**src/rtl/ultra_pkg.sv**
```systemverilog
// ultra_pkg
// Shared definitions for the HC-SR04 front end and the downstream distance
// stage: FSM state encoding, default timing constants at 50 MHz, and the
// echo-width-per-centimetre constants used for threshold comparison.
package ultra_pkg;

    typedef enum logic [1:0] {
        TRIG      = 2'd0,
        WAIT_RISE = 2'd1,
        MEASURE   = 2'd2,
        HOLDOFF   = 2'd3
    } state_t;

    // Default timing at 50 MHz.
    localparam int unsigned TRIG_CYCLES_DEF   = 500;        // 10 us trigger pulse
    localparam int unsigned PERIOD_CYCLES_DEF = 3_000_000;  // 60 ms measurement period
    localparam int unsigned WAIT_MAX_DEF      = 50_000;     // 1 ms max wait for echo rise
    localparam int unsigned CNT_W_DEF         = 20;         // echo width counter bits

    // Echo high time per centimetre of distance, and for 5 cm.
    localparam int unsigned CYCLES_PER_CM     = 2950;
    localparam int unsigned CYCLES_5CM        = 14750;

endpackage

```
**src/rtl/echo_sync.sv**
```systemverilog
// echo_sync
// Two-flop synchronizer for the asynchronous sensor echo line, followed by a
// previous-value register used for rising-edge detection.
// Ports:
//   clk       in  system clock
//   rst       in  synchronous active-high reset
//   echo      in  raw echo, asynchronous to clk
//   echo_s    out synchronized echo (2 cycles behind echo)
//   echo_rise out echo_s is 1 now and was 0 the previous cycle
module echo_sync (
    input  logic clk,
    input  logic rst,
    input  logic echo,
    output logic echo_s,
    output logic echo_rise
);

    logic meta;
    logic prev;

    always_ff @(posedge clk) begin
        if (rst) begin
            meta   <= 1'b0;
            echo_s <= 1'b0;
            prev   <= 1'b0;
        end else begin
            meta   <= echo;
            echo_s <= meta;
            prev   <= echo_s;
        end
    end

    // prev tracks echo_s in every state, so a line already high when the FSM
    // starts looking for a rise never looks like an edge.
    assign echo_rise = echo_s & ~prev;

endmodule

```
**src/rtl/ultra_ranger.sv**
```systemverilog
// ultra_ranger
// HC-SR04 front end: fires a periodic trigger, synchronizes echo, measures the
// echo high time in clock cycles and holds the last result for the downstream
// distance stage.
// Ports:
//   clk         in  system clock (50 MHz)
//   rst         in  synchronous active-high reset
//   echo        in  raw sensor echo, asynchronous
//   trig        out registered sensor trigger
//   echo_s      out synchronized echo
//   contador2   out last completed echo width in cycles, held
//   count_valid out one-cycle strobe when contador2/timeout update
//   timeout     out 1 = no echo seen, or echo width saturated
//
// state     | meaning
// ----------+-------------------------------------------------------------
// TRIG      | trig high; leaves after TRIG_CYCLES cycles
// WAIT_RISE | waiting for a clean echo_s rising edge, bounded by WAIT_MAX
// MEASURE   | counting echo_s high cycles, saturating at 2^CNT_W-1
// HOLDOFF   | result published; idle until the period counter expires
module ultra_ranger
    import ultra_pkg::*;
#(
    parameter int unsigned TRIG_CYCLES   = TRIG_CYCLES_DEF,
    parameter int unsigned PERIOD_CYCLES = PERIOD_CYCLES_DEF,
    parameter int unsigned WAIT_MAX      = WAIT_MAX_DEF,
    parameter int unsigned CNT_W         = CNT_W_DEF
) (
    input  logic             clk,
    input  logic             rst,
    input  logic             echo,
    output logic             trig,
    output logic             echo_s,
    output logic [CNT_W-1:0] contador2,
    output logic             count_valid,
    output logic             timeout
);

    localparam int PW = $clog2(PERIOD_CYCLES);
    localparam int WW = $clog2(WAIT_MAX + 1);

    localparam logic [PW-1:0]    TRIG_LAST   = PW'(TRIG_CYCLES - 1);
    localparam logic [PW-1:0]    PERIOD_LAST = PW'(PERIOD_CYCLES - 1);
    localparam logic [WW-1:0]    WAIT_LAST   = WW'(WAIT_MAX);
    localparam logic [CNT_W-1:0] CNT_MAX     = '1;

    state_t           state;
    logic [PW-1:0]    period_cnt;
    logic [WW-1:0]    wait_cnt;
    logic [CNT_W-1:0] width_cnt;
    logic             echo_rise;

    echo_sync u_echo_sync (
        .clk       (clk),
        .rst       (rst),
        .echo      (echo),
        .echo_s    (echo_s),
        .echo_rise (echo_rise)
    );

    always_ff @(posedge clk) begin
        if (rst) begin
            state       <= TRIG;
            trig        <= 1'b0;
            period_cnt  <= '0;
            wait_cnt    <= '0;
            width_cnt   <= '0;
            contador2   <= '0;
            count_valid <= 1'b0;
            timeout     <= 1'b0;
        end else begin
            count_valid <= 1'b0;
            trig        <= 1'b0;
            // period_cnt holds the number of edges since trig was first
            // registered high in this period.
            period_cnt  <= period_cnt + PW'(1);

            case (state)
                TRIG: begin
                    trig <= 1'b1;
                    if (period_cnt == TRIG_LAST) begin
                        state    <= WAIT_RISE;
                        wait_cnt <= '0;
                    end
                end

                WAIT_RISE: begin
                    if (echo_rise) begin
                        state     <= MEASURE;
                        width_cnt <= CNT_W'(1);
                    end else if (wait_cnt == WAIT_LAST) begin
                        contador2   <= '0;
                        timeout     <= 1'b1;
                        count_valid <= 1'b1;
                        state       <= HOLDOFF;
                    end else begin
                        wait_cnt <= wait_cnt + WW'(1);
                    end
                end

                MEASURE: begin
                    if (!echo_s) begin
                        contador2   <= width_cnt;
                        timeout     <= 1'b0;
                        count_valid <= 1'b1;
                        state       <= HOLDOFF;
                    end else if (width_cnt == CNT_MAX) begin
                        // Still high at full scale: report saturation rather
                        // than wrap.
                        contador2   <= CNT_MAX;
                        timeout     <= 1'b1;
                        count_valid <= 1'b1;
                        state       <= HOLDOFF;
                    end else begin
                        width_cnt <= width_cnt + CNT_W'(1);
                    end
                end

                HOLDOFF: begin
                    if (period_cnt == PERIOD_LAST) begin
                        state      <= TRIG;
                        period_cnt <= '0;
                    end
                end

                default: begin
                    state      <= TRIG;
                    period_cnt <= '0;
                end
            endcase
        end
    end

endmodule

```
**config.mk**
```make
export PLATFORM = asap7
export DESIGN_NAME = ultra_ranger
export DESIGN_NICKNAME = d
export VERILOG_FILES = /design/src/rtl/ultra_pkg.sv /design/src/rtl/echo_sync.sv /design/src/rtl/ultra_ranger.sv
export SDC_FILE = /design/constraint.sdc
export NUM_CORES = 1
export LEC_CHECK = 0
export BUFFER_PORTS_ARGS = -buffer_cell BUFx2_ASAP7_75t_R
export CAP_MARGIN = 25
export CORE_MARGIN = 1
export CORE_UTILIZATION = 45
export CORNER = BC
export DETAILED_ROUTE_END_ITERATION = 10
export PLACE_DENSITY = 0.7
export SYNTH_ARGS = -nofsm -noshare
export SYNTH_HDL_FRONTEND = slang
export SYNTH_SLANG_ARGS = --single-unit
```
**constraint.sdc**
```tcl
# times in ps, capacitances in fF
create_clock -name clk -period 230 [get_ports clk]
set_input_delay 11.5 -clock clk [delete_from_list [all_inputs] [get_ports clk]]
set_output_delay 11.5 -clock clk [all_outputs]
set_load 1 [all_outputs]
```
**asap7_excerpts/config.mk**
```make
# From asap7/config.mk (excerpt)
# The design's config.mk overrides what is set with ?=.
export DONT_USE_CELLS          = *x1p*_ASAP7* *xp*_ASAP7*
export DONT_USE_CELLS          += SDF* ICG*
export IO_PLACER_H             ?= M4
export IO_PLACER_V             ?= M5
export MIN_ROUTING_LAYER       ?= M2
export MIN_CLK_ROUTING_LAYER   ?= M4
export MAX_ROUTING_LAYER       ?= M7
```
**asap7_excerpts/tech.lef**
```lef
# From asap7/lef/asap7_tech_1x_201209.lef (excerpt)
LAYER M1
  TYPE ROUTING ;
  DIRECTION VERTICAL ;
  PITCH 0.036 ;
  WIDTH 0.018 ;
END M1
LAYER M2
  TYPE ROUTING ;
  DIRECTION HORIZONTAL ;
  WIDTH 0.018 ;
  PITCH 0.045 0.036 ;
END M2
LAYER M3
  TYPE ROUTING ;
  DIRECTION VERTICAL ;
  PITCH 0.036 ;
  WIDTH 0.018 ;
END M3
LAYER M4
  TYPE ROUTING ;
  DIRECTION HORIZONTAL ;
  PITCH 0.048 ;
  WIDTH 0.024 ;
END M4
LAYER M5
  TYPE ROUTING ;
  DIRECTION VERTICAL ;
  PITCH 0.048 ;
  WIDTH 0.024 ;
END M5
LAYER M6
  TYPE ROUTING ;
  DIRECTION HORIZONTAL ;
  PITCH 0.064 ;
  WIDTH 0.032 ;
END M6
LAYER M7
  TYPE ROUTING ;
  DIRECTION VERTICAL ;
  PITCH 0.064 ;
  WIDTH 0.032 ;
  TYPE ROUTING ;
  DIRECTION VERTICAL ;
END M7
# From asap7/lef/asap7sc7p5t_28_R_1x_220121a.lef (excerpt)
SITE asap7sc7p5t
  CLASS CORE ;
  SIZE 0.054 BY 0.270 ;
END asap7sc7p5t
```
**asap7_excerpts/setRC.tcl**
```tcl
# From asap7/setRC.tcl (excerpt)
# Resistance in kohm and capacitance in fF, per um of wire. Final timing uses extracted values instead.
set_layer_rc -layer M2 -resistance 4.62311E-02 -capacitance 1.84542E-01
set_layer_rc -layer M3 -resistance 3.63251E-02 -capacitance 1.53955E-01
set_layer_rc -layer M4 -resistance 2.03083E-02 -capacitance 1.89434E-01
set_layer_rc -layer M5 -resistance 1.93005E-02 -capacitance 1.71593E-01
set_layer_rc -layer M6 -resistance 1.18619E-02 -capacitance 1.76146E-01
set_layer_rc -layer M7 -resistance 1.25311E-02 -capacitance 1.47030E-01
set_wire_rc -signal -resistance 3.23151E-02 -capacitance 1.73323E-01
set_wire_rc -clock -resistance 5.13971E-02 -capacitance 1.44549E-01
```
**asap7_excerpts/cells.lib**
```liberty
/* An excerpt, not the whole library; the values are those that the flow read. It holds, for a
   selection of cell families, the type with the most total area after synthesis of run 1. It also
   covers part of the worst setup path after layout of run 1. Delay tables are given for some arcs
   of that path. Where several tables fit an arc's edges, the slowest sets its delay; tables that
   set no delay on this path are left out. Units and nominal conditions, the same in each file, are
   given once. Other cells, attributes and tables are omitted. */
/* asap7/lib/NLDM/asap7sc7p5t_AO_RVT_FF_nldm_211120.lib.gz */
library (asap7sc7p5t_AO_RVT_FF_nldm_211120) {
  delay_model : table_lookup;
  capacitive_load_unit (1,ff);
  leakage_power_unit : "1pW";
  time_unit : "1ps";
  voltage_unit : "1V";
  nom_temperature : 0;
  nom_voltage : 0.77;
  operating_conditions (PVT_0P77V_0C) {
    process : 1;
    temperature : 0;
    voltage : 0.77;
  }
  lu_table_template (delay_template_7x7_x1) {
    variable_1 : input_net_transition;
    variable_2 : total_output_net_capacitance;
  }
  cell (AO21x1_ASAP7_75t_R) {
    area : 0.08748;
    pin (Y) {
      direction : output;
      function : "(A1 * A2) + (B)";
      timing () {
        related_pin : "B";
        timing_sense : positive_unate;
        timing_type : combinational;
        when : "(!A1 * A2)";
        cell_rise (delay_template_7x7_x1) {
          index_1 ("5, 10, 20, 40, 80, 160, 320");
          index_2 ("0.72, 1.44, 2.88, 5.76, 11.52, 23.04, 46.08");
          values ( \
            "10.343, 12.4777, 16.3956, 24.0208, 39.1377, 69.298, 129.574", \
            "11.8318, 13.9384, 17.8686, 25.4949, 40.6422, 70.8095, 131.094", \
            "13.9533, 16.1035, 20.0729, 27.7224, 42.8609, 73.0289, 133.312", \
            "16.7949, 18.9545, 22.9151, 30.5959, 45.7958, 75.9679, 136.258", \
            "20.3276, 22.5761, 26.5879, 34.2678, 49.4493, 79.7124, 140.036", \
            "24.4726, 26.9243, 31.0385, 38.7229, 53.9251, 84.197, 144.622", \
            "28.6874, 31.5124, 35.9731, 43.7917, 58.9716, 89.3005, 149.705" \
          );
        }
      }
    }
    pin (A1) {
      direction : input;
      capacitance : 0.620008;
      rise_capacitance : 0.620008;
      fall_capacitance : 0.611597;
    }
    pin (A2) {
      direction : input;
      capacitance : 0.634173;
      rise_capacitance : 0.634173;
      fall_capacitance : 0.634001;
    }
    pin (B) {
      direction : input;
      capacitance : 0.634463;
      rise_capacitance : 0.626818;
      fall_capacitance : 0.634463;
    }
  }
}
/* asap7/lib/NLDM/asap7sc7p5t_INVBUF_RVT_FF_nldm_220122.lib.gz */
library (asap7sc7p5t_INVBUF_RVT_FF_nldm_211120) {
  cell (INVx1_ASAP7_75t_R) {
    area : 0.04374;
    leakage_power () {
      value : 32.6162;
    }
    pin (Y) {
      direction : output;
      function : "!A";
    }
    pin (A) {
      direction : input;
      capacitance : 0.683716;
      rise_capacitance : 0.683678;
      fall_capacitance : 0.683716;
    }
  }
}
/* asap7/lib/NLDM/asap7sc7p5t_OA_RVT_FF_nldm_211120.lib.gz */
library (asap7sc7p5t_OA_RVT_FF_nldm_211120) {
  cell (OAI22x1_ASAP7_75t_R) {
    area : 0.1458;
    leakage_power () {
      value : 120.078;
    }
    pin (Y) {
      direction : output;
      function : "(!A1 * !A2) + (!B1 * !B2)";
    }
    pin (A1) {
      direction : input;
      capacitance : 1.19764;
      rise_capacitance : 1.18129;
      fall_capacitance : 1.19764;
    }
    pin (A2) {
      direction : input;
      capacitance : 1.33519;
      rise_capacitance : 1.33519;
      fall_capacitance : 1.33423;
    }
    pin (B1) {
      direction : input;
      capacitance : 1.10439;
      rise_capacitance : 1.10301;
      fall_capacitance : 1.10439;
    }
    pin (B2) {
      direction : input;
      capacitance : 1.24926;
      rise_capacitance : 1.24926;
      fall_capacitance : 1.23281;
    }
  }
}
/* asap7/lib/NLDM/asap7sc7p5t_SIMPLE_RVT_FF_nldm_211120.lib.gz */
library (asap7sc7p5t_SIMPLE_RVT_FF_nldm_250407) {
  lu_table_template (delay_template_7x7) {
    variable_1 : input_net_transition;
    variable_2 : total_output_net_capacitance;
  }
  cell (AND2x2_ASAP7_75t_R) {
    area : 0.08748;
    cell_leakage_power : 91.3895;
    leakage_power () {
      value : 91.3895;
    }
    pin (Y) {
      direction : output;
      function : "(A * B)";
    }
    pin (A) {
      direction : input;
      capacitance : 0.565527;
      rise_capacitance : 0.565527;
      fall_capacitance : 0.554236;
    }
    pin (B) {
      direction : input;
      capacitance : 0.577011;
      rise_capacitance : 0.576139;
      fall_capacitance : 0.577011;
    }
  }
  cell (OR4x1_ASAP7_75t_R) {
    area : 0.10206;
    pin (Y) {
      direction : output;
      function : "(A) + (B) + (C) + (D)";
      timing () {
        related_pin : "D";
        timing_sense : positive_unate;
        timing_type : combinational;
        cell_fall (delay_template_7x7) {
          index_1 ("5, 10, 20, 40, 80, 160, 320");
          index_2 ("0.72, 1.44, 2.88, 5.76, 11.52, 23.04, 46.08");
          values ( \
            "25.4774, 28.3551, 33.0621, 40.9857, 55.1036, 82.0395, 135.341", \
            "26.2724, 29.148, 33.85, 41.7729, 55.8902, 82.8226, 136.125", \
            "27.7786, 30.6621, 35.3639, 43.2724, 57.4055, 84.3501, 137.654", \
            "30.1552, 33.0999, 37.8695, 45.8455, 59.9948, 86.9274, 140.229", \
            "33.5614, 36.5843, 41.473, 49.6212, 63.9987, 91.0379, 144.367", \
            "39.403, 42.5948, 47.7187, 56.1561, 70.6351, 97.8213, 151.307", \
            "50.4451, 53.9127, 59.4377, 68.282, 83.3181, 110.779, 164.325" \
          );
        }
      }
    }
    pin (A) {
      direction : input;
      capacitance : 0.65693;
      rise_capacitance : 0.65693;
      fall_capacitance : 0.65538;
    }
    pin (B) {
      direction : input;
      capacitance : 0.613645;
      rise_capacitance : 0.602144;
      fall_capacitance : 0.613645;
    }
    pin (C) {
      direction : input;
      capacitance : 0.612334;
      rise_capacitance : 0.599666;
      fall_capacitance : 0.612334;
    }
    pin (D) {
      direction : input;
      capacitance : 0.630443;
      rise_capacitance : 0.61667;
      fall_capacitance : 0.630443;
    }
  }
}
/* asap7/lib/NLDM/asap7sc7p5t_SEQ_RVT_FF_nldm_220123.lib */
library (asap7sc7p5t_SEQ_RVT_FF_nldm_220123) {
  cell (DFFHQNx1_ASAP7_75t_R) {
    area : 0.2916;
    leakage_power () {
      value : 150.698;
    }
    pin (QN) {
      direction : output;
      function : "IQN";
    }
    pin (CLK) {
      direction : input;
      capacitance : 0.52201;
      rise_capacitance : 0.517449;
      fall_capacitance : 0.52201;
    }
    pin (D) {
      direction : input;
      capacitance : 0.62135;
      rise_capacitance : 0.62135;
      fall_capacitance : 0.619256;
    }
    ff (IQN,IQNN) {
      clocked_on : "CLK";
      next_state : "!D";
    }
  }
}
```
# The excerpt's cells in the synthesized netlist of run 1
[synth_cells_by_type]
columns = ["lib_cell", "n", "area_um2"]
rows = [
  ["DFFHQNx1", 86, 25.078],
  ["AND2x2", 38, 3.324],
  ["OAI22x1", 19, 2.770],
  ["INVx1", 55, 2.406],
  ["OR4x1", 19, 1.939],
  ["AO21x1", 15, 1.312],
  ["types not in the excerpt (33)", 230, 24.844],
  ["all cells", 462, 61.673],
]

# Slew, load and delay along the final worst setup path of run 1
# With extracted wires. A load is pins plus wire; the timer also models wire resistance, so a delay can differ from the table's value at that load.
[layout_launch]
path_type = "reg2reg"
launch_clk_at_ps = 47.4
[layout_path_arcs]
columns = ["lib_cell", "pins", "edge_in_out", "input_wire_delay_ps", "input_transition_ps", "output_load_fF", "arc_delay_ps", "out_arrival_ps"]
rows = [
  ["DFFHQNx1", "CLK to QN", "rise to fall", 0.0, 18.3, 1.52, 39.8, 87.2],
  ["OR4x1", "C to Y", "fall to fall", 0.1, 17.8, 3.09, 35.2, 122.5],
  ["OR4x1", "D to Y", "fall to fall", 0.6, 22.5, 2.61, 34.7, 157.8],
  ["OR4x1", "D to Y", "fall to fall", 0.2, 20.4, 3.75, 37.6, 195.6],
  ["NAND2x2", "B to Y", "fall to rise", 0.5, 26.4, 2.74, 13.9, 210.0],
  ["BUFx6f", "A to Y", "rise to rise", 0.2, 15.7, 11.92, 18.4, 228.5],
  ["AO21x1", "B to Y", "rise to rise", 2.1, 17.4, 0.74, 13.4, 244.1],
  ["AO32x2", "A1 to Y", "rise to rise", 0.1, 8.6, 0.66, 19.9, 264.0],
]
[layout_path_end]
arrival_time_ps = 264.1
required_time_ps = 270.6
slack_ps = 6.6

==> results of run 1 <==
worst max path at each step:
stage	from	end	slack [ps]	cells after the start
2_1_floorplan	width_cnt[0]	width_cnt[19]	-17	8
3_3_place_gp	period_cnt[4]	period_cnt[21]	4	6
3_5_place_dp	width_cnt[15]	width_cnt[6]	1	7
4_1_cts	period_cnt[0]	period_cnt[21]	4	6
5_1_grt	width_cnt[12]	width_cnt[6]	1	7
6_report	width_cnt[12]	width_cnt[6]	7	7
kinds of logic (layout without fill, tap and decap cells):
kind of cell              Yosys count  in the layout
and+or+nand+nor                   189            189
AOI/OAI and AO/OA                 102            102
DFF                                86             86
buffers and inverters              77            170
xor gates and xnor gates            8              8
metal layers:
layer	global-route usage	share of wire
M5	0.02585	0.026
M4	0.01707	0.052
M7	0	0
M2	0.1618	0.41
M6	0	0
M3	0.1551	0.51
sequential cells by signal (all words and copies together), names as in the netlist:
register,count
width_cnt,20
u_echo_sync.prev,1
trig,1
timeout,1
u_echo_sync.echo_s,1
wait_cnt,16
count_valid,1
state,2
period_cnt,22
u_echo_sync.meta,1
contador2,20
layout make-up:
cell class                 count  area [sq um]  area share
multi-input combinational    299         32.13      0.4444
timing repair buffer         102         8.733      0.1208
clock buffer                  12         1.341     0.01855
inverter                      55         2.406     0.03327
tap                           86         2.508     0.03468
clock inverter                 1       0.07290    0.001008
sequential                    86         25.11      0.3472
synthesized netlist by cell type, types with 5 or more instances:
cell type,number,area share
AND2x2_ASAP7_75t_R,38,0.054
AO32x1_ASAP7_75t_R,5,0.0095
AND4x1_ASAP7_75t_R,8,0.013
AO21x1_ASAP7_75t_R,15,0.021
DFFHQNx1_ASAP7_75t_R,86,0.41
NOR2x1_ASAP7_75t_R,15,0.021
INVx1_ASAP7_75t_R,55,0.039
OA21x2_ASAP7_75t_R,8,0.013
AOI211x1_ASAP7_75t_R,7,0.020
OAI22x1_ASAP7_75t_R,19,0.045
OA211x2_ASAP7_75t_R,9,0.017
BUFx3_ASAP7_75t_R,6,0.0085
OR2x2_ASAP7_75t_R,14,0.020
OAI21x1_ASAP7_75t_R,21,0.040
XOR2x2_ASAP7_75t_R,5,0.013
NAND2x1_ASAP7_75t_R,17,0.024
OR3x1_ASAP7_75t_R,27,0.038
OR4x1_ASAP7_75t_R,19,0.031
BUFx2_ASAP7_75t_R,12,0.014
AND3x1_ASAP7_75t_R,26,0.037
AOI21x1_ASAP7_75t_R,9,0.017
AND5x1_ASAP7_75t_R,5,0.0095
OR5x1_ASAP7_75t_R,11,0.021
layout by cell type (no fill, tap or decap), types with 2 or more instances in the layout:
cell type / synthesis / routed
NAND2x1_ASAP7_75t_R: 17 / 17
DFFHQNx2_ASAP7_75t_R: 0 / 2
AND2x2_ASAP7_75t_R: 38 / 38
OA21x2_ASAP7_75t_R: 8 / 8
AND4x1_ASAP7_75t_R: 8 / 8
INVx1_ASAP7_75t_R: 55 / 55
AOI21x1_ASAP7_75t_R: 9 / 9
BUFx6f_ASAP7_75t_R: 2 / 4
BUFx3_ASAP7_75t_R: 6 / 69
NAND2x2_ASAP7_75t_R: 2 / 2
AND3x2_ASAP7_75t_R: 2 / 2
NAND3x1_ASAP7_75t_R: 4 / 4
AND5x1_ASAP7_75t_R: 5 / 5
OR3x1_ASAP7_75t_R: 27 / 27
OAI22x1_ASAP7_75t_R: 19 / 19
OAI21x1_ASAP7_75t_R: 21 / 21
OR5x1_ASAP7_75t_R: 11 / 11
AO21x1_ASAP7_75t_R: 15 / 14
OR2x2_ASAP7_75t_R: 14 / 14
BUFx4_ASAP7_75t_R: 0 / 9
AND3x1_ASAP7_75t_R: 26 / 26
XNOR2x2_ASAP7_75t_R: 3 / 3
DFFHQNx1_ASAP7_75t_R: 86 / 84
AOI211x1_ASAP7_75t_R: 7 / 7
OA211x2_ASAP7_75t_R: 9 / 9
AO31x2_ASAP7_75t_R: 2 / 2
AO32x1_ASAP7_75t_R: 5 / 5
BUFx2_ASAP7_75t_R: 12 / 30
OR4x1_ASAP7_75t_R: 19 / 19
XOR2x2_ASAP7_75t_R: 5 / 5
NOR2x1_ASAP7_75t_R: 15 / 15
where the power goes:
part / internal [W] / switching [W] / total, W
registers: 0.000564 / 0.00000259 / 0.000566
logic: 0.0000171 / 0.0000233 / 0.0000404
clock network: 0.000141 / 0.000182 / 0.000324
total: 0.000722 / 0.000208 / 0.000930
critical path: stages, from the launching register on:
cell and delay (ps):
DFFHQNx1_ASAP7_75t_R 40, OR4x1_ASAP7_75t_R 35, OR4x1_ASAP7_75t_R 35, OR4x1_ASAP7_75t_R 38
NAND2x2_ASAP7_75t_R 14, BUFx6f_ASAP7_75t_R 18, AO21x1_ASAP7_75t_R 13, AO32x2_ASAP7_75t_R 20
stage by stage:
stage	instance area (sq um)	setup WS (ps)	utilization
floorplan	61.80	-16.87	-
CTS	71.95	3.650	0.5313
global route	72.30	1.170	0.5339
detailed placement	70.32	1.310	0.5193
global placement	70.32	4.116	0.5193
finish	72.30	6.586	0.5339
repair_timing:
action                                  CTS  global route
gates resized for setup                   0             0
endpoints found under the setup margin    0            12
setup buffers                             0             4
hold endpoints to repair                  1             0
hold buffers                              3             0
==> results by group, run 1 <==
Outcome
  – Result of the run: finished, final reports clean

Logic synthesis
  – Fraction of registers with async set or reset after synthesis: 0
  – Synth Cell Area: between 60 and 70 sq um
  – Number of standard cells after synthesis: between 400 and 500
  – Compound-cell area share of the yosys netlist: 0.2099
  – Fraction of the mapped netlist area in adder cells: 0
  – Average size of a mapped cell: 0.1335 sq um
  – Syn. warnings: 1
  – Area share of xor/xnor cells in the synthesized design: 0.02080
  – Seq/Total Area, Yosys: 0.4066
  – Simple-gate share of the synthesized area: 0.2901
  – Post-synthesis cell type count: 39
  – Post-synth net total: 465
  – Flops & latches, synth: between 80 and 90
  – Top_reg_cell synth: DFFHQNx1_ASAP7_75t_R
  – Combinational family with the most area after synthesis: simple AND/OR/NAND/NOR gates

Detailed routing
  – Number of design-rule violations left by the first detailed-router iteration: about 120
  – Via total after detailed routing: ~4400
  – Number of routed nets with antenna violations: 0
  – Drt drc: 0
  – Length of routed M3 wiring: about 560 um
  – M4 wirelength from detailed routing: approximately 57 um
  – Post-detailed-routing wire length: between 1000 and 1500 um
  – Wire length on M2: approximately 450 um
  – Number of detailed-routing iterations run before antenna repair: 4
  – Wire length per cell: 1.705 um
  – Via density per instance: between 6 and 7

STA
  – Post-Route Hold Slack: approximately 1.5 ps
  – Setup repair after global routing missed its margin: no
  – Final Cycle Share: 0.9714
  – Sum Neg Setup Slack: 0 ps
  – Worst clock skew: about 3.1 ps
  – Endpoints failing setup: 0
  – Max Freq: 4476 MHz
  – Measured slew at the worst slew-check pin: roughly 81 ps
  – Time the worst path needs with I/O delays and setup: roughly 220 ps
  – Headroom to the max-slew limit: 0.7478
  – Pins over their slew limit: 0
  – Hold violation total from the final report: 0

Setup path
  – Register-to-register setup slack: 7 ps
  – Worst reg2reg endpoint: width_cnt[6]
  – CP Class: reg2reg
  – Critical Path RT: 271 ps
  – Worst reg2reg startpoint: width_cnt[12]
  – Crit path capture type: flip-flop
  – Depth of the worst register-to-register path: 7
  – Setup crit start kind: flip-flop
  – Arr. time, crit path: approximately 260 ps
  – Worst Path Max Fanout: 12

Place
  – GPL Wtd Cong: between 0.5 and 0.6
  – Count of buffers from port buffering: 26
  – Placed wire-length estimate: between 800 and 900 um
  – Total placed cells including tap cells: just over 600

CTS
  – Sink count of the clock tree: between 80 and 90
  – TritonCTS clock tree: done
  – Maximum buffer depth of the clock tree: 2
  – Maximum level of the CTS H-tree: 3
  – Num CTS Buffers: 9
  – Root buf cell: BUFx4_ASAP7_75t_R
  – Clock latency on the worst-skew pair: around 48 ps
  – Clock transition at the register clock pins on the worst setup and hold paths after CTS: 18 ps

Hold path
  – Hold path startpoint: rst
  – Hold depth: 3
  – Endpoint with the worst hold slack: width_cnt[9]
  – Hold/Removal Path Class: in2reg

Global routing
  – Wire length of the first global-routing pass: between 1500 and 2000 um
  – GRT Total Usage: 0.07422
  – Largest net degree at the start of global routing: 27
  – Total grt overflow: 0
  – Number of global-route vias before repair: approximately 4200

Power and ir drop
  – VDD IR max: ~0.0038 V
  – Leakage Power: 51.34 nW
  – Total power: between 0.0009 and 0.001 W
  – Power density of the placed cells: roughly 13000 mW/mm^2

Layout
  – Final nets: around 560
  – Antenna cell count: 0
  – Area added between synthesis and finish: 17.23%
  – Post-layout instance count excluding filler cells: 641
  – Fraction of layout cells with a size suffix above 1: 0.3712
  – Number of fill cells: approximately 700

Floorplan
  – Area of the placeable core: roughly 140 sq um
  – Die Wd: roughly 14 um
  – Vertical die dimension: between 10 and 15 um
  – Number of top-level pins: 27
  – Starting utilization of the core area: 0.4554
  – Site Rows: between 40 and 50
  – Die area: between 150 and 200 sq um

Run
  – Count of max-cap constraint violations: 0
Power figures use the tool's default switching activity.
==> run 2, diff against run 1 <==
--- a/config.mk
+++ b/config.mk
@@ -13,3 +13,3 @@
 export DETAILED_ROUTE_END_ITERATION = 10
-export PLACE_DENSITY = 0.7
+export PLACE_DENSITY = 0.67
 export SYNTH_ARGS = -nofsm -noshare
==> constraint.sdc (replaced) <==
# times in ps, capacitances in fF
create_clock -name clk -period 230 [get_ports clk]
set_input_delay 46 -clock clk [delete_from_list [all_inputs] [get_ports clk]]
set_output_delay 46 -clock clk [all_outputs]
set_load 1 [all_outputs]
==> results by group, run 2 (synthesis gave the netlist of run 1 again) <==
Global routing
  – GRT Total Usage: 0.07298
  – Total grt overflow: 0
  – Largest net degree at the start of global routing: 24
  – Number of global-route vias before repair: approximately 4200
  – Wire length of the first global-routing pass: 1842 um

Place
  – Total placed cells including tap cells: 624
  – GPL Wtd Cong: ~0.53
  – Count of buffers from port buffering: 26
  – Placed wire-length estimate: 806.8 um

Layout
  – Flip-flop count of the largest register, all copies and words added: 22
  – Register area: ~25 sq um
  – Number of fill cells: 708
  – Multi-input logic area: about 32 sq um
  – Fraction of layout cells with a size suffix above 1: 0.3746
  – Top reg by flops: period_cnt
  – Commonest cells after routing, fill and taps aside: 84 x DFFHQNx1_ASAP7_75t_R, 70 x BUFx3_ASAP7_75t_R, 55 x INVx1_ASAP7_75t_R, 38 x AND2x2_ASAP7_75t_R, 27 x OR3x1_ASAP7_75t_R
  – Leading registers by flop count: period_cnt: 22 flops, contador2: 20 flops, width_cnt: 20 flops
  – Post-layout instance count excluding filler cells: around 640
  – Post-route core utilization: 0.5420
  – Most common cell after layout, fill and taps aside: DFFHQNx1_ASAP7_75t_R
  – Final nets: about 560
  – Area added between synthesis and finish: 19.01%
  – Antenna cell count: 0

Detailed routing
  – Drt drc: 0
  – Via total after detailed routing: about 4400
  – Via density per instance: between 6 and 7
  – Number of routed nets with antenna violations: 0
  – Wire length per cell: around 1.7 um
  – Number of detailed-routing iterations run before antenna repair: 5
  – Number of design-rule violations left by the first detailed-router iteration: 56
  – Post-detailed-routing wire length: 1071 um

STA
  – Setup repair after global routing missed its margin: no
  – Hold violation total from the final report: 0
  – Worst clock skew: around 3.6 ps
  – Measured slew at the worst slew-check pin: ~52 ps
  – Endpoints failing setup: 0
  – Time the worst path needs with I/O delays and setup: roughly 220 ps
  – Sum Neg Setup Slack: 0 ps
  – Max Freq: between 4000 and 5000 MHz
  – Final Cycle Share: 0.9731
  – Pins over their slew limit: 0
  – Headroom to the max-slew limit: 0.8378
  – Post-Route Hold Slack: between 7 and 8 ps

Floorplan
  – Die Wd: 13.71 um
  – Area of the placeable core: ~140 sq um
  – Site Rows: 43
  – Starting utilization of the core area: 0.4554
  – Number of top-level pins: 27
  – Vertical die dimension: ~14 um
  – Die area: 187.9 sq um

CTS
  – Clock latency on the worst-skew pair: about 50 ps
  – TritonCTS clock tree: done
  – Num CTS Buffers: 9
  – Maximum buffer depth of the clock tree: 2
  – Sink count of the clock tree: 86
  – Root buf cell: BUFx4_ASAP7_75t_R
  – Maximum level of the CTS H-tree: 3
  – Count of cells resized by post-cts repair: 0
  – Clock transition at the register clock pins on the worst setup and hold paths after CTS: ~18 ps

Setup path
  – Critical Path RT: approximately 270 ps
  – Crit path capture type: flip-flop
  – Arr. time, crit path: 265 ps
  – CP Class: reg2reg
  – CP cell instances: OR4x1 > OR4x1 > OR4x1 > NAND2x2 > BUFx6f > AO21x1 > AO32x2
  – Slowest CP cell: DFFHQNx1_ASAP7_75t_R
  – Worst Path Max Fanout: 14
  – Kind of cell adding the most delay to the critical path: simple AND/OR/NAND/NOR gates
  – Buf/Inv on CP: 1
  – Setup crit start kind: flip-flop
  – CP peak stage delay: between 30 and 40 ps
  – Cell mode on critical path: OR4x1_ASAP7_75t_R

Run
  – Count of max-cap constraint violations: 0

Hold path
  – Hold/Removal Path Class: in2reg

Outcome
  – Result of the run: finished, final reports clean

Power and ir drop
  – VDD IR max: about 0.0053 V
  – Leakage Power: 52.71 nW
  – Power density of the placed cells: around 14000 mW/mm^2
  – Total power: ~0.0011 W
run 2: metrics by stage:
stage | instance area [sq um] | setup WS, ps
global route | 73.40 | 0.1971
CTS | 72.99 | 6.145
global placement | 70.64 | 3.643
detailed placement | 70.64 | 2.495
finish | 73.40 | 6.179
floorplan | 61.80 | -16.87
run 2: final timing paths:
kind	from	to	slack, ps	cells past startpoint
worst max-delay path	width_cnt[12]	width_cnt[6]	6	7
worst min-delay path	echo	u_echo_sync.meta	8	2
worst max register to register	width_cnt[12]	width_cnt[6]	6	7
worst min register to register	u_echo_sync.meta	u_echo_sync.echo_s	33	1
run 2: worst reg2reg max path, stage delays in order, from the launching register on:
cell	delay [ps]
DFFHQNx1_ASAP7_75t_R	40
OR4x1_ASAP7_75t_R	37
OR4x1_ASAP7_75t_R	36
OR4x1_ASAP7_75t_R	38
NAND2x2_ASAP7_75t_R	14
BUFx6f_ASAP7_75t_R	19
AO21x1_ASAP7_75t_R	15
AO32x2_ASAP7_75t_R	20
run 2: area by class of cell:
class,count,share of cell area
clock buffers,14,0.02960
clock inverters,2,0.002384
inverters,55,0.03278
multi-input cells,299,0.4378
flip-flops and latches,86,0.3421
well taps,86,0.03417
repair buffers,102,0.1212
run 2: metal layers:
layer	wire length (um)	track usage	vias to the layer above
M6	0	0	0
M4	54	0.01727	29
M5	24	0.02433	0
M3	552	0.1521	156
M2	440	0.1602	2361
M1	-	-	1816
M7	0	0	-
run 2: power breakdown:
group          internal [W]  leakage, nW  switching [W]   total, W
Sequential         0.000563         14.2     0.00000243   0.000565
Combinational     0.0000170         36.4      0.0000232  0.0000403
Clock              0.000255         2.04       0.000204   0.000458
run 2: what timing repair did:
action                                  4_1_cts  5_1_grt
endpoints found under the setup margin        0        8
setup buffers                                 0        4
hold buffers                                  0        0
==> run 3, diff against run 2 <==
SYNTH_HIERARCHICAL = 1   (was unset)
SYNTH_MINIMUM_KEEP_SIZE = 0   (was unset)
==> results by group, run 3 <==
Outcome
  – Result of the run: finished, final reports clean

Global routing
  – Largest net degree at the start of global routing: 33
  – M3 usage: 0.1573
  – Busiest metal layer after global routing: M2
  – M4 capacity usage during global routing: 0.02830
  – GRT Total Usage: 0.07386
  – GR Layer Usage M2: 0.1577
  – Total grt overflow: 0
  – Wire length of the first global-routing pass: about 1900 um
  – Number of global-route vias before repair: approximately 4300

CTS
  – Root buf cell: BUFx4_ASAP7_75t_R
  – Maximum level of the CTS H-tree: 3
  – TritonCTS clock tree: done
  – Num CTS Buffers: 9
  – Clock latency on the worst-skew pair: ~49 ps
  – Sink count of the clock tree: between 80 and 90
  – Clock transition at the register clock pins on the worst setup and hold paths after CTS: around 18 ps
  – Maximum buffer depth of the clock tree: 2

Setup path
  – Arr. time, crit path: 266 ps
  – Depth of the worst register-to-register path: 8
  – Critical Path RT: 270 ps
  – Setup crit start kind: flip-flop
  – Startpoint of the most critical setup path: period_cnt[2]
  – CP Class: reg2reg
  – Kind of cell adding the most delay to the critical path: simple AND/OR/NAND/NOR gates
  – Worst reg2reg startpoint: period_cnt[2]
  – Crit path capture type: flip-flop
  – Cell mode on critical path: OR4x1_ASAP7_75t_R
  – Capture point of the worst path: period_cnt[21]
  – Slowest CP cell: DFFHQNx1_ASAP7_75t_R
  – Buf/Inv on CP: 1
  – Worst Path Max Fanout: 3
  – Worst reg2reg endpoint: period_cnt[21]
  – Critical Path Stages: 8
  – CP cell instances: BUFx3 > OR4x1 > OR4x1 > OR5x1 > OR3x1 > OR2x6 > OAI21x1 > AND3x2
  – Register-to-register setup slack: approximately 3.6 ps
  – CP peak stage delay: between 30 and 40 ps

STA
  – Max Freq: 4418 MHz
  – Final Cycle Share: 0.9842
  – Worst clock skew: between 3 and 4 ps
  – Pins over their slew limit: 0
  – Hold violation total from the final report: 0
  – Headroom to the max-slew limit: 0.7187
  – Setup repair after global routing missed its margin: yes
  – Measured slew at the worst slew-check pin: 90.02 ps
  – Sum Neg Setup Slack: 0 ps
  – Time the worst path needs with I/O delays and setup: between 200 and 250 ps
  – Endpoints failing setup: 0

Place
  – Count of buffers from port buffering: 26
  – GPL Wtd Cong: slightly above 0.5
  – Placed wire-length estimate: between 800 and 900 um

Hold path
  – Hold/Removal Path Class: in2reg

Detailed routing
  – Number of design-rule violations left by the first detailed-router iteration: 70
  – Via density per instance: 6.608
  – Post-detailed-routing wire length: about 1100 um
  – Drt drc: 0
  – Number of detailed-routing iterations run before antenna repair: 3
  – Via total after detailed routing: 4480
  – Wire length per cell: roughly 1.6 um
  – Number of routed nets with antenna violations: 0

Logic synthesis
  – Seq/Total Area, Yosys: 0.4038
  – Fraction of registers with async set or reset after synthesis: 0
  – Top_reg_cell synth: DFFHQNx1_ASAP7_75t_R
  – Fraction of the mapped netlist area in adder cells: 0
  – Average size of a mapped cell: 0.1260 sq um
  – Synth Cell Area: roughly 62 sq um
  – Area share of xor/xnor cells in the synthesized design: 0.02066
  – Largest area contributor in the netlist: DFFHQNx1_ASAP7_75t_R
  – Post-synth net total: about 500
  – Most repeated cell in the gate-level netlist after synthesis: DFFHQNx1_ASAP7_75t_R
  – Syn. warnings: 33
  – Combinational family with the most area after synthesis: simple AND/OR/NAND/NOR gates
  – Simple-gate share of the synthesized area: 0.2953
  – Cell types occupying the most area after synthesis: DFFHQNx1_ASAP7_75t_R 40%, OA211x2_ASAP7_75t_R 5.3%, OR3x1_ASAP7_75t_R 4.9%, OA21x2_ASAP7_75t_R 4.3%, INVx1_ASAP7_75t_R 4.2%
  – Post-synthesis cell type count: 32
  – Number of standard cells after synthesis: approximately 490
  – Most instantiated cells after synthesis: 86 x DFFHQNx1_ASAP7_75t_R, 60 x INVx1_ASAP7_75t_R, 35 x OR3x1_ASAP7_75t_R
  – Synth top area share: 0.4038
  – Flops & latches, synth: 86
  – Compound-cell area share of the yosys netlist: 0.2059

Layout
  – Area added between synthesis and finish: 19.76%
  – Antenna cell count: 0
  – Top reg by flops: period_cnt
  – Commonest cells after routing, fill and taps aside: 86 x DFFHQNx1_ASAP7_75t_R, 79 x BUFx3_ASAP7_75t_R, 60 x INVx1_ASAP7_75t_R, 35 x OR3x1_ASAP7_75t_R
  – Leading registers by flop count: period_cnt: 22 flops, contador2: 20 flops, width_cnt: 20 flops
  – Most common cell after layout, fill and taps aside: DFFHQNx1_ASAP7_75t_R
  – Fraction of layout cells with a size suffix above 1: 0.3986
  – Flip-flop count of the largest register, all copies and words added: 22
  – Final nets: 590

Floorplan
  – Site Rows: 43
  – Vertical die dimension: around 14 um
  – Die Wd: approximately 14 um
  – Area of the placeable core: between 100 and 150 sq um
  – Number of top-level pins: 27
  – Die area: roughly 190 sq um
  – Starting utilization of the core area: 0.4565

Power and ir drop
  – Power density of the placed cells: 13900 mW/mm^2
  – VDD IR max: just over 0.006 V
  – Total power: approximately 0.0010 W
  – Leakage Power: ~55 nW

Run
  – Count of max-cap constraint violations: 0
run 3: cell types whose count changed in the layout (fill, tap and decap cells not counted), moves of 5 or more:
cell,delta
NOR2x1_ASAP7_75t_R,+11
AOI211x1_ASAP7_75t_R,-7
AO21x1_ASAP7_75t_R,+5
OA21x2_ASAP7_75t_R,+18
OR3x1_ASAP7_75t_R,+8
BUFx3_ASAP7_75t_R,+9
OR2x2_ASAP7_75t_R,+6
INVx1_ASAP7_75t_R,+5
OAI22x1_ASAP7_75t_R,-14
NAND2x1_ASAP7_75t_R,+11
OA211x2_ASAP7_75t_R,+19
AND2x2_ASAP7_75t_R,-17
OR5x1_ASAP7_75t_R,-6
run 3: power breakdown:
group | switching, W | leakage [nW] | internal (W) | total [W]
logic | 0.0000177 | 39.0 | 0.0000119 | 0.0000296
registers | 0.00000238 | 14.2 | 0.000563 | 0.000565
clock network | 0.000193 | 1.90 | 0.000246 | 0.000439
run 3: layer usage:
layer | up-vias | routed length, um | part of all wire
M1 | 1884 | - | -
M2 | 2431 | 449 | 0.40
M3 | 145 | 579 | 0.52
M4 | 20 | 69 | 0.062
M5 | 0 | 13 | 0.012
M6 | 0 | 0 | 0
M7 | - | 0 | 0
run 3: layout make-up:
class,count,area (sq um)
multi-input combinational,320,32.48
timing repair buffer,109,9.360
inverter,61,2.712
clock buffer,16,2.245
fill,735,61.66
tap,86,2.508
sequential,86,25.08
run 3: cells by family (layout without fill, tap and decap cells):
group,count (synthesis),in the layout
compound gates,114,114
xor+xnor,8,8
buf+inv,87,186
simple gates,198,198
flops,86,86
run 3: per-stage QoR:
| stage | setup slack (ps) | hold WS [ps] | std cells | cell area, sq um | utilization |
|---|---|---|---|---|---|
| 6_report | 3.635 | 9.213 | 678 | 74.39 | 0.5468 |
| 5_1_grt | -3.641 | 6.147 | 678 | 74.39 | 0.5468 |
| 4_1_cts | -0.2694 | 7.469 | 671 | 73.69 | 0.5416 |
| 3_5_place_dp | -13.20 | 34.13 | 653 | 71.21 | 0.5234 |
| 3_3_place_gp | -10.90 | 33.00 | 653 | 71.21 | 0.5234 |
| 2_1_floorplan | -28.88 | 32.41 | 493 | 62.39 | - |
run 3: timing repair:
item                                    in CTS  in global routing
resized for setup                            1                  3
setup buffers                                2                  7
hold endpoints to repair                     0                  0
hold buffers                                 0                  0
pin swaps                                    2                 10
endpoints found under the setup margin      18                 21
run 3: worst min-delay path by stage:
stage                     start                  to  slack, ps  cells past startpoint
2_1_floorplan  u_echo_sync/meta  u_echo_sync/echo_s         32                      1
3_3_place_gp   u_echo_sync/meta  u_echo_sync/echo_s         33                      1
3_5_place_dp   u_echo_sync/meta  u_echo_sync/echo_s         34                      1
4_1_cts                    echo    u_echo_sync/meta          7                      2
5_1_grt                    echo    u_echo_sync/meta          6                      2
6_report                   echo    u_echo_sync/meta          9                      2
run 3: worst reg2reg max path: cells and delay by family (launching register included):
family	cells	stage delay [ps]
compound gates	1	9
buf+inv	1	17
flops	1	40
simple gates	6	154
